--- src/rtl/prbs31_err_window.sv ---
// Counts errors inside a sliding observation window while locked and flags
// the error that brings the window total up to the loss-of-lock limit.
module prbs31_err_window #(
    parameter int WINDOW    = 1024,
    parameter int ERR_LIMIT = 32
) (
    input  logic clk,
    input  logic rst_n,
    input  logic clear,
    input  logic bit_stb,
    input  logic err_stb,
    output logic limit_hit
);
    localparam int WW = (WINDOW > 1) ? $clog2(WINDOW) : 1;
    localparam int EW = $clog2(ERR_LIMIT + 1);

    logic [WW-1:0] win_q;
    logic [EW-1:0] werr_q;
    logic          wrap;
    logic [EW-1:0] werr_base;
    logic [EW-1:0] werr_next;

    // A bit arriving with the window full starts a new window and counts there.
    always_comb begin
        wrap      = (win_q == WW'(WINDOW - 1));
        werr_base = wrap ? '0 : werr_q;
        werr_next = werr_base + EW'(err_stb);
        limit_hit = err_stb && (werr_next == EW'(ERR_LIMIT));
    end

    // Window position and error tally advance only on valid bits while locked.
    always_ff @(posedge clk or posedge rst_n) begin
        if (rst_n) begin
            win_q  <= '0;
            werr_q <= '0;
        end else if (clear) begin
            win_q  <= '0;
            werr_q <= '0;
        end else if (bit_stb) begin
            win_q  <= wrap ? '0 : win_q + 1'b1;
            werr_q <= werr_next;
        end
    end
endmodule

--- config.mk ---
export PLATFORM = ihp-sg13g2
export DESIGN_NAME = prbs31_err_window
export DESIGN_NICKNAME = d
export VERILOG_FILES = /design/src/rtl/prbs31_err_window.sv
export SDC_FILE = /design/constraint.sdc
export NUM_CORES = 1
export LEC_CHECK = 0
export BUFFER_PORTS_ARGS = -buffer_cell sg13g2_buf_1
export CORE_AREA = 17 17 80 83
export DETAILED_ROUTE_END_ITERATION = 8
export DIE_AREA = 0 0 97 100
export PLACE_DENSITY = 0.64
export SLEW_MARGIN = 20
export SYNTH_ARGS = -nofsm -noshare
export SYNTH_HDL_FRONTEND = slang
export SYNTH_SLANG_ARGS = --single-unit
--- constraint.sdc ---
create_clock -name clk -period 1.45 [get_ports clk]
set_input_delay 0 -clock clk [delete_from_list [all_inputs] [get_ports clk]]
set_output_delay 0 -clock clk [all_outputs]
set_load 0.05 [all_outputs]
==> summary.md, run 1 <==
| Metric | Value |
|---|---|
| Cell family with most CP delay | `simple AND/OR/NAND/NOR gates` |
| Critical Path AT | `1110 ps` |
| Post-synth top flop | `dfrbpq_1` |
| Routed WL | `2375 µm` |
| Max-fanout violation count | `0` |
| Hold EP | `win_q[0]` |
| Worst Hold Class | `in -> reg` |
| First DRT Iteration DRCs | `39` |
| Post-synthesis xor/xnor area fraction | `0.08285` |
| Layout cell share with drive strength beyond 1 | `0.05505` |
| R2r endpoint | `werr_q[4]` |
| Hpwl dp | `between 1500 and 2000 µm` |
| Syn-to-layout area delta | `5.639%` |
| Final setup vio count | `0` |
| CTS tree | `built` |
| NumNets Final | `between 100 and 150` |
| Worst slew pin tran | `~230 ps` |
| Clock tree buffer depth | `2` |
| Worst path slowest cell | `dfrbpq_1` |
| TAP cells | `0` |
| DIE AREA | `approximately 9700 µm²` |
| Die Ht | `about 100 µm` |
| Syn_nets | `slightly above 100` |
| Synth top area cells | `dfrbpq_1 50%, xor2_1 6.4%, nor2_1 5.5%, a21oi_1 4.6%, nand2_1 4.6%` |
| Reg-to-Reg Start | `win_q[2]` |
| Hold buffer count at cts | `0` |
| CTS sink cnt | `16` |
| Pleak | `between 100 and 150 nW` |
| First-pass GRT wire length | `between 4000 and 5000 µm` |
| Cells along the critical path | `and4_1 -> nand3_1 -> nor3_1 -> buf_1` |
| Routed WL per cell | `21.79 µm` |
| Area of the multi-input gates | `around 740 µm²` |
| Status | `complete, no violations` |
| Post-cts sizing count | `0` |
| Metal4 Use GR | `0` |
| Setup TNS Final | `0 ps` |
| Metal3 Use GR | `0.06798` |
| Seq. cell area | `783.8 µm²` |
| Yosys top cell area share | `0.4971` |
| Syn Area/Cell | `16.25 µm²` |
| PortBufs | `5` |
| Worst reg-to-reg setup slack | `about 460 ps` |
| RD Place Congestion | `about 0.45` |
| Remaining antenna violation count | `0` |
| Final Hold Viols | `0` |
| Fillers | `~230` |
| Post-synthesis mux area share | `0.02301` |
| Peak supply drop | `2583 µV` |
| Fmax | `around 900 MHz` |
| Core Region | `approximately 3800 µm²` |
| Drc violations | `0` |
| Vias | `just over 700` |
| Largest net degree at the start of global routing | `9` |
| Area leader, netlist | `dfrbpq_1` |
| Post-Syn Instances | `97` |
| Metal2 usage in global routing | `0.09803` |
| Initial Utilization | `0.4178` |
| Metal3 routed WL | `roughly 1100 µm` |
| MaxCap Viol Count | `0` |
| Count leader, synth | `dfrbpq_1` |
| Setup bufs post-CTS | `0` |
| Most Crowded Layer GR | `Metal2` |
| Setup crit start kind | `register` |
| Tcrit/Tclk final | `0.7640` |
| RSZ-0062 raised after global routing | `false` |
| Die X | `between 90 and 100 µm` |
| Worst Path Max Fanout | `8` |
| Compound-Gate Fraction of Synth Area | `0.08055` |
| Metal2 wire length | `~1200 µm` |
| Total gr overflow | `0` |
| Worst Path Required | `1450 ps` |
| Rows | `16` |
| Top cells by count, synth | `16 x dfrbpq_1, 12 x nor2_1, 10 x nand2_1` |
| Final core occ | `0.4413` |
| Sequential area share after synthesis | `0.4971` |
| DR pass1 iterations | `4` |
| Global Route Usage Sum | `0.04045` |
| Vias per inst | `~6.5` |
| #FFs+latches synth | `16` |
| Worst Reg2Reg Path Length in Cells | `4` |
| Post-layout min period | `about 1100 ps` |
| Unique masters post-synth | `21` |
| Clock skew | `4.696 ps` |
| Hold path cells | `2` |
| Metal4 Routed Length | `roughly 74 µm` |
| Simple-Gate Fraction of Synth Area | `0.2808` |
| Worst setup EP type | `primary output` |
| PD cells | `between 400 and 500 nW/µm²` |
| Crit path kind | `reg -> out` |
| Count of pins over their slew limit | `0` |
| I/O pins | `6` |
| Clock Latency Late Sink | `approximately 190 ps` |
| Buffers and inverters on the worst path | `1` |
| Synth Warn # | `1` |
| ANT cells | `0` |
| Mapped Area | `around 1600 µm²` |
| Vias in the first global route | `~710` |
| CTS buffer count | `5` |
| Initial antenna violation count | `0` |
| Root Buffer | `buf_2` |
| Clock Pin Slew Worst Setup and Hold Paths | `approximately 50 ps` |
| Largest family of logic cells by synthesized area | `simple AND/OR/NAND/NOR gates` |
| Slowest Stage Delay on Critical Path | `around 250 ps` |
| Source of the critical timing path | `werr_q[0]` |
| Worst relative slew slack | `0.9073` |
| Hold_sp | `clear` |
| CTS H-tree depth | `2` |
-- kinds of logic after synthesis --
group	after synthesis
DFF	16
and+or+nand+nor	48
xor gates and xnor gates	9
AOI/OAI and AO/OA	14
muxes	2
buffers and inverters	8
-- area by class of cell --
type,instances,area share
inverters,5,0.01634
repair buffers,10,0.04357
multi-input cells,73,0.4423
clock buffers,5,0.02723
flip-flops and latches,16,0.4706
-- cell usage in the layout, fill, tap and decap left out, drive strengths merged --
master / n
mux2: 2
nand3: 5
and2: 4
nor2: 12
nor4: 1
dfrbpq: 16
nor3: 3
xor2: 7
buf: 15
inv: 5
xnor2: 2
a21oi: 8
nand4: 5
nand2: 10
and4: 5
and3: 1
o21ai: 6
or3: 1
nand2b: 1
-- worst register-to-register path: cells and delay by family (launching register included) --
family,cells,stage delay (ps)
and+or+nand+nor,2,470
DFF,1,220
AOI/OAI and AO/OA,2,180
-- report_power, final --
part | internal (mW) | total [mW] | switching (mW)
registers | 0.604 | 0.610 | 0.00615
logic | 0.0112 | 0.0336 | 0.0224
clock network | 0.0681 | 0.165 | 0.0968
total | 0.684 | 0.809 | 0.125
-- per-stage QoR --
stage / total power, mW / cells / hold slack [ps] / setup slack, ps / instance area, µm²
final: 0.8090 / 109 / 31.79 / 342.1 / 1666
after global routing: 0.8358 / 109 / 44.05 / 247.7 / 1666
after CTS: 0.8124 / 109 / 30.09 / 336.3 / 1666
after detailed placement: 0.6532 / 104 / 230.7 / 463.6 / 1620
after global placement: 0.6522 / 104 / 236.2 / 478.1 / 1620
after floorplan: 0.6400 / 97 / 52.72 / 433.6 / 1577
-- flip-flops by register name, summed over array words and instances (netlist names) --
signal  cells
werr_q      6
win_q      10
-- routing by layer --
layer / part of all wire / vias up
Metal3: 0.47 / 18
Metal2: 0.50 / 316
Metal1: - / 372
Metal5: 0 / -
Metal4: 0.031 / 0
-- how the worst max path moves through the flow --
| stage | depth (start not counted) | slack (ps) | end |
|---|---|---|---|
| finish | 4 | 340 | limit_hit |
| global route | 4 | 250 | limit_hit |
| CTS | 4 | 340 | limit_hit |
| detailed placement | 4 | 460 | werr_q[4] |
| global placement | 4 | 480 | werr_q[4] |
| floorplan | 3 | 430 | limit_hit |
Note: power is estimated with default switching activity, not from simulation.
==> inputs of run 2 (changes only) <==
Settings changed: ABC_AREA set to 1, PLACE_DENSITY 0.64 to 0.65.
Clock period 1.45 ns to 1 ns, I/O delays scaled along.
==> run 2 against run 1 <==
  * The run now ends with negative setup slack unresolved
  * Register-to-register slack got worse by 550 ps
  * Sequential share of layout area decreased by 4.7 points
  * Cell area increased by 12%
  * Hold slack improved by 21 ps
  * Wire length increased by 6.2%
  * Sequential power increased by 46%
  * Area after synthesis decreased by 3.3%
  * Utilization increased by 5.1 points
  * Highest routed layer unchanged
==> summary.md, run 2 <==
| Metric | Value |
|---|---|
| Status | `finished with violations` |
| Failing checks | `negative setup slack` |
| Routed WL per cell | `17.51 µm (-20%)` |
| Count leader, synth | `nor2_1` |
| Fmax | `between 800 and 900 MHz` |
| Syn_nets | `112 (+9.8%)` |
| Clock Pin Slew Worst Setup and Hold Paths | `50 ps (about the same)` |
| Hold buffer count at cts | `0 (unchanged)` |
| Placed insts | `131 (+26%)` |
| Die X | `97 µm (unchanged)` |
| Biggest regs | `win_q x10, werr_q x6` |
| Remaining antenna violation count | `0 (unchanged)` |
| Tcrit/Tclk final | `1.143` |
| Critical Path AT | `1140 ps (+30 ps)` |
| Cell Count, Final, Fillers Out | `144 (+32%)` |
| CTS sink cnt | `16 (unchanged)` |
| Worst setup EP type | `primary output` |
| Fillers | `227 (-0.87%)` |
| Worst path slowest cell | `dfrbpq_2` |
| Initial Utilization | `0.4038 (-0.01394)` |
| Hpwl dp | `1886 µm (+7.7%)` |
| Worst relative slew slack | `0.9026 (-0.004694)` |
| Pleak | `126.0 nW (-8.1%)` |
| Crit path kind | `reg -> out` |
| Top cells by count, synth | `17 x nor2_1, 16 x dfrbpq_1, 16 x inv_1, 16 x nand2_1, 10 x nor3_1` |
| Syn Area/Cell | `14.24 µm² (-12%)` |
| Final Hold Viols | `0 (unchanged)` |
| NumNets Final | `151 (+30%)` |
| Vias per inst | `5.528 (-15%)` |
| Worst setup margin | `-143.4 ps (-485.6 ps)` |
| Synth top area cells | `dfrbpq_1 51%, nor2_1 8.1%, nand2_1 7.6%, nor3_1 6.0%, inv_1 5.7%` |
| Post-Syn Instances | `107 (+10%)` |
| Sequential area share after synthesis | `0.5143 (+0.01716)` |
| Vias in the first global route | `757 (+6.8%)` |
| Core Region | `3774 µm² (unchanged)` |
| DIE AREA | `9700 µm² (unchanged)` |
| Worst Path Required | `1000 ps (-450 ps)` |
| CTS H-tree depth | `2 (unchanged)` |
| Yosys top cell area share | `0.5143 (+0.01716)` |
| PD cells | `629.8 nW/µm² (+30%)` |
| Clock Latency Late Sink | `180 ps (about the same)` |
| Vias | `796 (+13%)` |
| Synth Warn # | `1 (unchanged)` |
| RD Place Congestion | `0.4471 (-0.86%)` |
| Global Route Usage Sum | `0.04279 (+0.002340)` |
| CTS tree | `built` |
| Total gr overflow | `0 (unchanged)` |
| Clock skew | `6.286 ps (+1.590 ps)` |
| Worst Hold Class | `in -> reg` |
| Largest net degree at the start of global routing | `9 (unchanged)` |
| Setup crit start kind | `register` |
| Most common cell after layout, fill and taps aside | `buf_1` |
| CTS buffer count | `5 (unchanged)` |
| Final setup vio count | `6 (+6)` |
| DR pass1 iterations | `4 (unchanged)` |
| Syn-to-layout area delta | `22.02%` |
| Peak supply drop | `3370 µV (+30%)` |
| Dpl cell area | `1718 µm² (+6.0%)` |
| Worst slew pin tran | `244.1 ps (+11.77 ps)` |
| Layout cell share with drive strength beyond 1 | `0.1944 (+0.1394)` |
| Slowest Stage Delay on Critical Path | `190 ps (-60 ps)` |
| Largest reg by FF count | `win_q` |
| ANT cells | `0 (unchanged)` |
| Mapped Area | `1524 µm² (-3.3%)` |
| Post-layout min period | `1143 ps` |
| Non-Filler Cell Area, Final | `1860 µm² (+12%)` |
| Post-synth top flop | `dfrbpq_1` |
| Max FFs per register | `10 (unchanged)` |
| #FFs+latches synth | `16 (unchanged)` |
| Area leader, netlist | `dfrbpq_1` |
| Commonest cells after routing, fill and taps aside | `30 x buf_1, 15 x inv_1, 14 x nor2_1, 14 x dfrbpq_1, 12 x nand2_1` |
| First-pass GRT wire length | `4298 µm (+6.0%)` |
| Initial antenna violation count | `0 (unchanged)` |
| Cells along the critical path | `nand2_2 -> nor2_2 -> nand3_1 -> nand4_1 -> nor3_2 -> nand2_2 -> buf_1 -> nor2_2 -> buf_8` |
| Unique masters post-synth | `16 (-24%)` |
| Root Buffer | `buf_2` |
| I/O pins | `6 (unchanged)` |
| MaxCap Viol Count | `0 (unchanged)` |
| First DRT Iteration DRCs | `23 (-41%)` |
| PortBufs | `5 (unchanged)` |
| Drc violations | `0 (unchanged)` |
| RSZ-0062 raised after global routing | `true` |
| Clock tree buffer depth | `2 (unchanged)` |
| Max-fanout violation count | `0 (unchanged)` |
| Count of pins over their slew limit | `0 (unchanged)` |
| TAP cells | `0 (unchanged)` |
| Worst Path Max Fanout | `3 (-5)` |
| Routed WL | `2522 µm (+6.2%)` |
| Die Ht | `100 µm (unchanged)` |
| Place WS | `-13.78 ps (-477.4 ps)` |
| Rows | `16 (unchanged)` |
## run 2: cell types whose count changed after synthesis, sizes merged, moves of 6 or more
cell	change
nor2	+6
a21oi	-6
nand2	+10
nor3	+9
xor2	-7
inv	+12
## run 2: critical path: cells and delay by family (launching register included)
| kind | cells | cell delay, ps |
|---|---|---|
| and+or+nand+nor | 7 | 610 |
| DFF | 1 | 190 |
| buffers and inverters | 2 | 180 |
## run 2: cells by family (layout without fill, tap and decap cells)
group,Yosys count,count (layout),share of synthesized area
AO/OA/AOI/OAI,10,10,0.05952
buffers and inverters,18,55,0.06905
flip-flops,16,16,0.5143
AND/OR/NAND/NOR,63,63,0.3571
## run 2: where the power goes
group | internal, mW | switching [mW]
logic | 0.0173 | 0.0346
registers | 0.881 | 0.00680
clock network | 0.0987 | 0.133
## run 2: worst paths after layout
| path | startpoint | endpoint | slack (ps) | depth (start not counted) |
|---|---|---|---|---|
| hold / removal | bit_stb | win_q[9] | 50 | 2 |
| max in group asynchronous | rst_n | win_q[4] | 700 | 3 |
| hold reg to reg | werr_q[4] | werr_q[4] | 300 | 2 |
| min in group asynchronous | rst_n | win_q[8] | 270 | 3 |
| setup / recovery | win_q[1] | limit_hit | -140 | 9 |
| setup reg to reg | win_q[1] | werr_q[3] | -90 | 10 |
## run 2: metal layers
metal   vias to the layer above  wire length, µm  track usage
Metal4                        0              102            0
Metal5                        -                0            0
Metal1                      429                -            -
Metal2                      348             1395       0.1193
Metal3                       19             1024      0.06077
## run 2: through the flow
stage / hold WS (ps) / utilization / TNS, ps / power (mW)
floorplan: 71.23 / - / 0 / 0.9272
global placement: 224.8 / 0.4553 / 0 / 0.9468
detailed placement: 229.1 / 0.4553 / -37.12 / 0.9488
CTS: 36.61 / 0.4813 / -352.7 / 1.177
global route: 15.88 / 0.4928 / -1413 / 1.221
finish: 52.41 / 0.4928 / -487.9 / 1.171
## run 2: repair_timing
item,in CTS,in global routing
setup buffers,9,4
cloned,0,0
pin swaps,1,3
setup endpoints to repair,6,11
gates resized for setup,5,7
## run 2: layout make-up
type                       count  area, µm²  area share
timing repair buffer          33      259.5      0.1395
sequential                    16      787.5      0.4234
clock buffer                   5      45.36     0.02439
multi-input combinational     73      667.7      0.3590
inverter                      17      99.79     0.05366
